[config.mk]
export PLATFORM = ihp-sg13g2
export DESIGN_NAME = onewire_bit_engine_flat
export DESIGN_NICKNAME = d
export VERILOG_FILES = /design/src/rtl/onewire_bit_engine_if.sv /design/src/rtl/onewire_bit_engine.sv /design/src/flat_wrapper.sv
export SDC_FILE = /design/constraint.sdc
export NUM_CORES = 1
export LEC_CHECK = 0
export BUFFER_PORTS_ARGS = -buffer_cell sg13g2_buf_1
export CAP_MARGIN = 10
export CORE_ASPECT_RATIO = 1.5
export CORE_UTILIZATION = 40
export DETAILED_ROUTE_END_ITERATION = 7
export PLACE_DENSITY = 0.61
export SYNTH_ARGS = -nofsm -noshare
export SYNTH_HDL_FRONTEND = slang
export SYNTH_SLANG_ARGS = --single-unit
[constraint.sdc]
create_clock -name clock -period 1.64 [get_ports clock]
set_input_delay 0.164 -clock clock [delete_from_list [all_inputs] [get_ports clock]]
set_output_delay 0.164 -clock clock [all_outputs]
set_load 0.05 [all_outputs]
[src/rtl/onewire_bit_engine_if.sv]
// Handshake and bus signals of the 1-wire bit engine.
// master = byte source / host / bus side, slave = the engine.
interface onewire_bit_engine_if;
  logic       tx_valid;
  logic [7:0] tx_data;
  logic       tx_ack;
  logic       cmd_reset;
  logic       rd_req;
  logic [7:0] rx_byte;
  logic       rx_valid;
  logic       presence;
  logic       busy;
  logic       bus_pull_low;
  logic       bus_in;

  modport master (
    output tx_valid, tx_data, cmd_reset, rd_req, bus_in,
    input  tx_ack, rx_byte, rx_valid, presence, busy, bus_pull_low
  );

  modport slave (
    input  tx_valid, tx_data, cmd_reset, rd_req, bus_in,
    output tx_ack, rx_byte, rx_valid, presence, busy, bus_pull_low
  );
endinterface

[src/rtl/onewire_bit_engine.sv]
// 1-wire bit engine: serialises FIFO bytes as write slots, runs reset/presence
// sequences and 8-slot byte reads. Open-drain: only pulls low or releases.
//
// state    | meaning
// IDLE     | bus released, waiting for cmd_reset / tx_valid / rd_req
// RST_LOW  | reset pulse, bus low 480 us
// RST_WAIT | released 70 us, presence sampled at the end
// RST_REC  | released 410 us recovery
// W_LOW    | write slot low part, 6 us for a 1, 60 us for a 0
// W_REL    | write slot release, remainder of the 70 us slot
// R_LOW    | read slot low 6 us
// R_SAMP   | read slot release 9 us, bus sampled at the end
// R_REC    | read slot recovery 55 us
module onewire_bit_engine #(
  parameter int CLK_PER_US = 4,
  parameter int US_W       = 10
) (
  input logic               clock,
  input logic               reset,
  onewire_bit_engine_if.slave bus
);
  localparam int PRE_W = $clog2(CLK_PER_US);
  localparam logic [PRE_W-1:0] PRE_LAST = PRE_W'(CLK_PER_US - 1);

  localparam logic [US_W-1:0] T_RST_LOW  = US_W'(480);
  localparam logic [US_W-1:0] T_RST_WAIT = US_W'(70);
  localparam logic [US_W-1:0] T_RST_REC  = US_W'(410);
  localparam logic [US_W-1:0] T_W1_LOW   = US_W'(6);
  localparam logic [US_W-1:0] T_W0_LOW   = US_W'(60);
  localparam logic [US_W-1:0] T_W1_REL   = US_W'(64);
  localparam logic [US_W-1:0] T_W0_REL   = US_W'(10);
  localparam logic [US_W-1:0] T_R_LOW    = US_W'(6);
  localparam logic [US_W-1:0] T_R_SAMP   = US_W'(9);
  localparam logic [US_W-1:0] T_R_REC    = US_W'(55);

  typedef enum logic [3:0] {
    IDLE, RST_LOW, RST_WAIT, RST_REC, W_LOW, W_REL, R_LOW, R_SAMP, R_REC
  } state_t;

  state_t           state;
  logic [PRE_W-1:0] pre_cnt;
  logic [US_W-1:0]  us_cnt;
  logic [US_W-1:0]  phase_us;
  logic [2:0]       bit_cnt;
  logic [7:0]       tx_sh;
  logic [7:0]       rx_sh;
  logic             phase_end;

  always_comb begin
    phase_us = US_W'(1);
    unique case (state)
      RST_LOW:  phase_us = T_RST_LOW;
      RST_WAIT: phase_us = T_RST_WAIT;
      RST_REC:  phase_us = T_RST_REC;
      W_LOW:    phase_us = tx_sh[0] ? T_W1_LOW : T_W0_LOW;
      W_REL:    phase_us = tx_sh[0] ? T_W1_REL : T_W0_REL;
      R_LOW:    phase_us = T_R_LOW;
      R_SAMP:   phase_us = T_R_SAMP;
      R_REC:    phase_us = T_R_REC;
      default:  phase_us = US_W'(1);
    endcase
  end

  assign phase_end = (state != IDLE) && (pre_cnt == PRE_LAST) &&
                     (us_cnt == phase_us - US_W'(1));

  always_ff @(posedge clock) begin
    if (!reset) begin
      state            <= IDLE;
      pre_cnt          <= '0;
      us_cnt           <= '0;
      bit_cnt          <= '0;
      tx_sh            <= '0;
      rx_sh            <= '0;
      bus.tx_ack       <= 1'b0;
      bus.rx_byte      <= '0;
      bus.rx_valid     <= 1'b0;
      bus.presence     <= 1'b0;
      bus.busy         <= 1'b0;
      bus.bus_pull_low <= 1'b0;
    end else begin
      bus.tx_ack   <= 1'b0;
      bus.rx_valid <= 1'b0;

      // every state change happens on phase_end, so clearing here restarts the timebase on entry
      if (state == IDLE || phase_end) begin
        pre_cnt <= '0;
        us_cnt  <= '0;
      end else if (pre_cnt == PRE_LAST) begin
        pre_cnt <= '0;
        us_cnt  <= us_cnt + US_W'(1);
      end else begin
        pre_cnt <= pre_cnt + PRE_W'(1);
      end

      unique case (state)
        IDLE: begin
          if (bus.cmd_reset) begin
            state            <= RST_LOW;
            bus.busy         <= 1'b1;
            bus.bus_pull_low <= 1'b1;
          end else if (bus.tx_valid) begin
            state            <= W_LOW;
            tx_sh            <= bus.tx_data;
            bit_cnt          <= '0;
            bus.tx_ack       <= 1'b1;
            bus.busy         <= 1'b1;
            bus.bus_pull_low <= 1'b1;
          end else if (bus.rd_req) begin
            state            <= R_LOW;
            rx_sh            <= '0;
            bit_cnt          <= '0;
            bus.busy         <= 1'b1;
            bus.bus_pull_low <= 1'b1;
          end
        end
        RST_LOW: if (phase_end) begin
          state            <= RST_WAIT;
          bus.bus_pull_low <= 1'b0;
        end
        RST_WAIT: if (phase_end) begin
          state        <= RST_REC;
          bus.presence <= ~bus.bus_in;
        end
        RST_REC: if (phase_end) begin
          state    <= IDLE;
          bus.busy <= 1'b0;
        end
        W_LOW: if (phase_end) begin
          state            <= W_REL;
          bus.bus_pull_low <= 1'b0;
        end
        W_REL: if (phase_end) begin
          if (bit_cnt == 3'd7) begin
            // back-to-back streaming: next byte starts without an IDLE cycle
            if (bus.tx_valid && !bus.cmd_reset) begin
              state            <= W_LOW;
              tx_sh            <= bus.tx_data;
              bit_cnt          <= '0;
              bus.tx_ack       <= 1'b1;
              bus.bus_pull_low <= 1'b1;
            end else begin
              state    <= IDLE;
              bit_cnt  <= '0;
              bus.busy <= 1'b0;
            end
          end else begin
            state            <= W_LOW;
            tx_sh            <= tx_sh >> 1;
            bit_cnt          <= bit_cnt + 3'd1;
            bus.bus_pull_low <= 1'b1;
          end
        end
        R_LOW: if (phase_end) begin
          state            <= R_SAMP;
          bus.bus_pull_low <= 1'b0;
        end
        R_SAMP: if (phase_end) begin
          state          <= R_REC;
          rx_sh[bit_cnt] <= bus.bus_in;
        end
        R_REC: if (phase_end) begin
          if (bit_cnt == 3'd7) begin
            state        <= IDLE;
            bit_cnt      <= '0;
            bus.rx_byte  <= rx_sh;
            bus.rx_valid <= 1'b1;
            bus.busy     <= 1'b0;
          end else begin
            state            <= R_LOW;
            bit_cnt          <= bit_cnt + 3'd1;
            bus.bus_pull_low <= 1'b1;
          end
        end
        default: state <= IDLE;
      endcase
    end
  end
endmodule
[src/flat_wrapper.sv]
// flat-port wrapper written by rule: the top's interface ports become plain ports
module onewire_bit_engine_flat 
#(
  parameter int CLK_PER_US = 4,
  parameter int US_W       = 10
)
  (clock, reset, bus_tx_valid, bus_tx_data, bus_cmd_reset, bus_rd_req, bus_bus_in, bus_tx_ack, bus_rx_byte, bus_rx_valid, bus_presence, bus_busy, bus_bus_pull_low);
  onewire_bit_engine_if bus_i ();
  input logic clock;
  input logic reset;
  input wire logic [$bits(bus_i.tx_valid)-1:0] bus_tx_valid;
  input wire logic [$bits(bus_i.tx_data)-1:0] bus_tx_data;
  input wire logic [$bits(bus_i.cmd_reset)-1:0] bus_cmd_reset;
  input wire logic [$bits(bus_i.rd_req)-1:0] bus_rd_req;
  input wire logic [$bits(bus_i.bus_in)-1:0] bus_bus_in;
  output wire logic [$bits(bus_i.tx_ack)-1:0] bus_tx_ack;
  output wire logic [$bits(bus_i.rx_byte)-1:0] bus_rx_byte;
  output wire logic [$bits(bus_i.rx_valid)-1:0] bus_rx_valid;
  output wire logic [$bits(bus_i.presence)-1:0] bus_presence;
  output wire logic [$bits(bus_i.busy)-1:0] bus_busy;
  output wire logic [$bits(bus_i.bus_pull_low)-1:0] bus_bus_pull_low;
  assign bus_i.tx_valid = bus_tx_valid;
  assign bus_i.tx_data = bus_tx_data;
  assign bus_i.cmd_reset = bus_cmd_reset;
  assign bus_i.rd_req = bus_rd_req;
  assign bus_i.bus_in = bus_bus_in;
  assign bus_tx_ack = bus_i.tx_ack;
  assign bus_rx_byte = bus_i.rx_byte;
  assign bus_rx_valid = bus_i.rx_valid;
  assign bus_presence = bus_i.presence;
  assign bus_busy = bus_i.busy;
  assign bus_bus_pull_low = bus_i.bus_pull_low;
  onewire_bit_engine #(.CLK_PER_US(CLK_PER_US), .US_W(US_W)) u_core (.clock(clock), .reset(reset), .bus(bus_i));
endmodule
==> implementation parameters, run 1 <==
Parameter                              Value

Outcome
  Outcome    complete, but fails checks
  Failing checks    setup timing

Synthesis
  Share of Yosys cell area claimed by the top area cell type    42.0%
  Yosys reg bits    48
  Share of synthesized area occupied by flip-flops and latches    42.0%
  Yosys Warn Count    1
  Distinct cell type count of the synthesized netlist    35
  Cell taking the most area after synthesis    dfrbpq_1
  Commonest register cell after synthesis    dfrbpq_1
  Post-synthesis instance area    5590 µm²
  Top cells by area in the synthesized netlist    dfrbpq_1, a21oi_1, mux2_1, nor2_1, nand2_1
  Count of mapped cells out of synthesis    363
  Mean instance size in the synthesized netlist    15.4 µm²

Setup path
  Required time at the endpoint of the critical path    1.69 ns
  CP max FO    8
  Type of origin of the critical path    flop
  Kind of capture point of the worst setup path    flop
  Arrival time at the worst endpoint    1.69 ns
  Critical setup path kind    flop to flop

Place
  Buffers on Ports    26
  DPL Wire Length    8.31 mm
  Placed instance area    6290 µm²
  Final Wtd Congestion    0.494
  Number of cells after detailed placement    473

Detailed routing
  Detailed-route wire length per cell    21.7 µm
  Total number of vias    2789
  Final WL    10.6 mm
  1st-pass router iterations    4
  Remaining antenna violation count after routing    0
  DRC marker count from the first detailed-route iteration    222
  Via density    5.69
  DRC violations left    0

Final layout
  Syn-to-layout area delta    20.1%
  Antenna diodes    0
  Share of cells above drive strength 1    12.2%
  Sequential Area    2360 µm²
  Multi-input combinational cell area    2860 µm²
  Non-Filler Instances    490
  Design area    6720 µm²
  Net total in the final layout    506
  Post-layout util    50.0%
  Commonest cells after routing, fill and taps aside    buf_1, tiehi, dfrbpq_1, a21oi_1, nand2_1
  Number of fillers in the final layout    834
  Commonest non-fill, non-tap cell in the layout    buf_1

Global route
  Maximum number of pins on one net before global-route repair    9
  Grt ovf    0
  Initial antenna violation count    0
  Global-route wire length before repair    17.0 mm
  All-layer global routing usage    6.54%
  Vias in the first global route    2790

STA
  Minimum period implied by the final worst setup slack    1.64 ns
  Max-fanout violation count    0
  Worst rel slew slack    87.1%
  Least setup slack across all paths after layout    -0.00233 ns
  Final slew viol count    0
  Least-Margin Pin Slew    0.324 ns
  Final number of setup-violating endpoints    1
  Maximum clock rate    609 MHz
  Share of the cycle needed by the critical path after routing    100%
  Hold Fails Final Rpt    0
  Hold Worst Slack    0.173 ns
  Worst clock skew on the final layout    0.00446 ns
  Setup repair after global routing missed its margin    yes

Clock tree
  Clock Latency Late Sink    0.18 ns
  TritonCTS clock tree    done
  Cts-stage hold buffer count    0
  Register clock-pin slew on the reported worst setup and hold paths    0.03 ns
  Largest buffer count on any clock path    2
  Total clock buffers created by CTS    9
  CTS H-Tree Depth    3
  # clock sinks    48
  Master cell of the clock root buffer    buf_8

Power
  Relative contribution of sequential cells to total power    48.4%
  Total Power Consumption    3.72 mW
  Combinational power share    32.9%
  Peak supply drop    5.06 mV
  Clock network fraction of total power    18.6%
  Pleak    443 nW
  Internal power    2.69 mW
  Total power density per cell area    554 nW/µm²
  Net switching component of the power    1.03 mW
  Switching share of power    27.8%

Run
  Number of maximum-capacitance violations    0

Floorplan
  Die H    180 µm
  Horizontal die dimension    132 µm
  Num rows    37
  Core Area    13400 µm²
  DIE AREA    23700 µm²
  Tapcell Cnt    0
  Initial core utilization    41.7%
  I/O Pins    27

Hold path
  Worst hold path class    input port to flop
[critical path, cell delays in order, from the launching register on]
cell and delay, ns:
dfrbpq_2 0.21, buf_1 0.09, buf_1 0.09, nor2_2 0.08
nand2_1 0.09, and2_1 0.10, a221oi_1 0.22, or2_1 0.17
a221oi_1 0.08, buf_2 0.13, buf_8 0.09, nand2b_1 0.09
a21oi_2 0.06
[power by group through the flow]
stage / clock (mW) / sequential (mW) / combinational [mW]
after CTS: 0.722 / 1.80 / 1.12
after global placement: 0 / 1.81 / 1.11
after floorplan: 0 / 1.83 / 0.859
after global routing: 0.758 / 1.81 / 1.35
after detailed placement: 0 / 1.81 / 1.11
final: 0.693 / 1.80 / 1.23
[what timing repair did]
action,CTS,global route
endpoints found under the setup margin,24,43
endpoints found under the hold margin,0,0
pin swaps,3,16
setup buffers,0,8
gates resized for setup,5,29
[metrics by stage]
step / worst slack, ns / TNS, ns
after floorplan: 0.124 / 0
after global placement: -0.0186 / -0.0540
after detailed placement: -0.0142 / -0.0434
after CTS: 0.0144 / 0
after global routing: -0.117 / -2.60
final: -0.00233 / -0.00233
[area by class of cell]
cell class / instances / area share, %
sequential: 48 / 35.1
multi-input combinational: 280 / 42.5
tie: 48 / 5.19
inverter: 13 / 1.08
timing repair buffer: 92 / 12.9
clock buffer: 9 / 3.16
[synthesized netlist by cell type, drive strengths merged (3+ instances only)]
cell,number
dfrbpq,48
nor2,41
a21oi,40
nand2,35
buf,21
nand2b,20
nand3,20
o21ai,19
mux2,17
and2,13
inv,13
nand4,11
nor2b,10
nor3,10
xor2,9
xnor2,8
a22oi,7
or2,5
and4,4
or3,3
or4,3
[routing by layer]
layer	vias up	GRT usage, %	wire [µm]
Metal1	1487	-	-
Metal2	1206	18.4	5680
Metal3	96	8.93	4280
Metal4	0	0.267	663
Metal5	-	0	0
[final timing paths]
kind | startpoint | endpoint | slack [ns] | depth (start not counted)
max reg2reg | u_core.state[1] | u_core.tx_sh[6] | -0.002 | 12
max | u_core.state[1] | u_core.tx_sh[6] | -0.002 | 12
min reg2reg | u_core.bus.bus_pull_low | u_core.bus.bus_pull_low | 0.29 | 2
min | bus_tx_data[7] | u_core.tx_sh[7] | 0.17 | 3
[kinds of logic after synthesis]
family | Yosys count | share of synthesized area, %
multiplexers | 17 | 5.51
flip-flops | 48 | 42.0
AND/OR/NAND/NOR | 176 | 27.9
other | 1 | 0.130
XOR/XNOR | 17 | 4.41
buffers and inverters | 34 | 8.04
AO/OA/AOI/OAI | 70 | 12.0
[registers in the layout, indices dropped and copies added, names as in the netlist]
name                     flops
u_core.bus.bus_pull_low      1
u_core.tx_sh                 8
u_core.bus.rx_byte           8
u_core.bus.rx_valid          1
u_core.rx_sh                 8
u_core.bit_cnt               3
u_core.us_cnt               10
u_core.pre_cnt               2
u_core.bus.tx_ack            1
u_core.bus.busy              1
u_core.state                 4
u_core.bus.presence          1
Power figures use the tool's default switching activity.
==> run 2, diff against run 1 <==
Settings changed: CORE_UTILIZATION 40 to 60, PLACE_DENSITY 0.61 to 0.85.
==> implementation parameters, run 2 (synthesized netlist as in run 1, its figures left out) <==
Parameter                              Value

Place
  DPL Wire Length    8.37 mm (was 8.31 mm)
  Final Wtd Congestion    0.464 (was 0.494)
  Buffers on Ports    26 (unchanged)
  Worst setup slack after placement    -0.0333 ns (was -0.0142 ns)

Setup path
  Delay of the slowest cell on the worst path    0.23 ns (was 0.22 ns)
  Critical setup path kind    flop to flop (unchanged)
  CP max FO    7 (was 8)
  Kind of capture point of the worst setup path    flop (unchanged)
  Arrival time at the worst endpoint    1.73 ns (was 1.69 ns)
  Register-to-Register Path Depth    10 (was 12)
  Type of origin of the critical path    flop (unchanged)
  Cells along the critical path    buf_4 -> nor2b_1 -> o21ai_1 -> nand3_1 -> a221oi_1 -> nor2_1 -> nand2_1 -> nand3_1 -> buf_2 -> nor2_1 (was buf_1 -> buf_1 -> nor2_2 -> nand2_1 -> and2_1 -> a221oi_1 -> or2_1 -> a221oi_1 -> buf_2 -> buf_8 -> nand2b_1 -> a21oi_2)
  CP max stage cell    dfrbpq_2 (was a221oi_1)
  Required time at the endpoint of the critical path    1.74 ns (was 1.69 ns)

Floorplan
  Num rows    30 (was 37)
  Horizontal die dimension    114 µm (was 132 µm)
  I/O Pins    27 (unchanged)
  Tapcell Cnt    0 (unchanged)
  Initial core utilization    63.0% (was 41.7%)
  DIE AREA    17400 µm² (was 23700 µm²)
  Core Area    8870 µm² (was 13400 µm²)
  Die H    153 µm (was 180 µm)

Hold path
  Hold-critical path depth    3 (unchanged)
  Worst hold path class    input port to flop (unchanged)

Global route
  Grt ovf    0 (unchanged)
  Initial antenna violation count    0 (unchanged)
  Maximum number of pins on one net before global-route repair    9 (unchanged)
  Vias in the first global route    2715 (was 2790)
  All-layer global routing usage    8.56% (was 6.54%)
  Global-route wire length before repair    16.7 mm (was 17.0 mm)

Detailed routing
  Via density    5.97 (was 5.69)
  Remaining antenna violation count after routing    0 (unchanged)
  DRC violations left    0 (unchanged)
  DRC marker count from the first detailed-route iteration    314 (was 222)
  Detailed-route wire length per cell    21.4 µm (was 21.7 µm)
  Total number of vias    2902 (was 2789)
  1st-pass router iterations    4 (unchanged)
  Final WL    10.4 mm (was 10.6 mm)

STA
  Least-Margin Pin Slew    0.282 ns (was 0.324 ns)
  Minimum period implied by the final worst setup slack    1.63 ns (was 1.64 ns)
  Maximum clock rate    615 MHz (was 609 MHz)
  Final slew viol count    0 (unchanged)
  Hold Fails Final Rpt    0 (unchanged)
  Max-fanout violation count    0 (unchanged)
  Hold Worst Slack    0.155 ns (was 0.173 ns)
  Worst clock skew on the final layout    0.00571 ns (was 0.00446 ns)
  Setup repair after global routing missed its margin    yes (unchanged)
  Least setup slack across all paths after layout    0.0147 ns (was -0.00233 ns)
  Worst rel slew slack    88.8% (was 87.1%)
  Final number of setup-violating endpoints    0 (was 1)
  Share of the cycle needed by the critical path after routing    99.1% (was 100%)

Power
  Peak supply drop    8.75 mV (was 5.06 mV)
  Total power density per cell area    521 nW/µm² (was 554 nW/µm²)
  Pleak    181 nW (was 443 nW)

Final layout
  Antenna diodes    0 (unchanged)
  Number of flip-flops under the largest register name    10 (unchanged)
  Commonest non-fill, non-tap cell in the layout    buf_1 (unchanged)
  Net total in the final layout    502 (was 506)
  Syn-to-layout area delta    16.2% (was 20.1%)
  Share of cells above drive strength 1    9.47% (was 12.2%)
  Register with the most flip-flops    u_core.us_cnt (unchanged)
  Commonest cells after routing, fill and taps aside    buf_1, tiehi, dfrbpq_1, a21oi_1, nor2_1 (was buf_1, tiehi, dfrbpq_1, a21oi_1, nand2_1)

Clock tree
  Cts-stage hold buffer count    0 (unchanged)
  # clock sinks    48 (unchanged)
  CTS H-Tree Depth    3 (unchanged)
  Largest buffer count on any clock path    2 (unchanged)
  Clock Latency Late Sink    0.23 ns (was 0.18 ns)
  Register clock-pin slew on the reported worst setup and hold paths    0.05 ns (was 0.03 ns)
  Total clock buffers created by CTS    9 (unchanged)
  Master cell of the clock root buffer    buf_4 (was buf_8)
  TritonCTS clock tree    done (unchanged)

Outcome
  Outcome    finished clean (was complete, but fails checks)

Run
  Number of maximum-capacitance violations    0 (unchanged)
## run 2: path summary, 6_finish.rpt
| path | startpoint | end | slack (ns) |
|---|---|---|---|
| max | u_core.state[0] | u_core.us_cnt[9] | 0.01 |
| min | bus_tx_data[7] | u_core.tx_sh[7] | 0.16 |
| max reg2reg | u_core.state[0] | u_core.us_cnt[9] | 0.01 |
| min reg2reg | u_core.rx_sh[7] | u_core.bus.rx_byte[7] | 0.30 |
## run 2: critical path, delay by kind of cell, from the launching register on
family | cells | cell delay, ns
AO/OA/AOI/OAI | 2 | 0.31
buffers and inverters | 2 | 0.29
flip-flops | 1 | 0.23
AND/OR/NAND/NOR | 6 | 0.68
## run 2: routing by layer
layer / wire, µm / vias to the layer above / part of all wire, % / global-route usage, %
Metal2: 5860 / 1268 / 56 / 24.0
Metal5: 25 / - / 0.24 / 0
Metal3: 3600 / 148 / 35 / 10.7
Metal4: 917 / 3 / 8.8 / 0.923
Metal1: - / 1483 / - / -
## run 2: layout make-up
class | count | area [µm²]
inverter | 13 | 72.6
tie | 48 | 348
timing repair buffer | 88 | 793
sequential | 48 | 2360
fill | 427 | 2380
clock buffer | 9 | 131
multi-input combinational | 280 | 2790
## run 2: through the flow
| stage | instance area, µm² | instances | total power [mW] | util, % | setup TNS (ns) |
|---|---|---|---|---|---|
| floorplan | 5930 | 410 | 2.69 | - | 0 |
| global route | 6500 | 486 | 3.56 | 73.2 | -2.15 |
| global placement | 6190 | 466 | 2.83 | 69.8 | 0 |
| CTS | 6350 | 476 | 3.30 | 71.6 | 0 |
| detailed placement | 6190 | 466 | 2.86 | 69.8 | -0.154 |
| finish | 6500 | 486 | 3.38 | 73.2 | 0 |
## run 2: where the power goes
group          internal, mW  switching (mW)
registers              1.73          0.0659
logic                 0.510           0.645
clock network         0.202           0.233
total                  2.44           0.944
## run 2: repair_timing
| action | 4_1_cts | 5_1_grt |
|---|---|---|
| resized for setup | 8 | 15 |
| setup buffers | 1 | 10 |
| pin swaps | 2 | 13 |
| endpoints found under the setup margin | 10 | 46 |
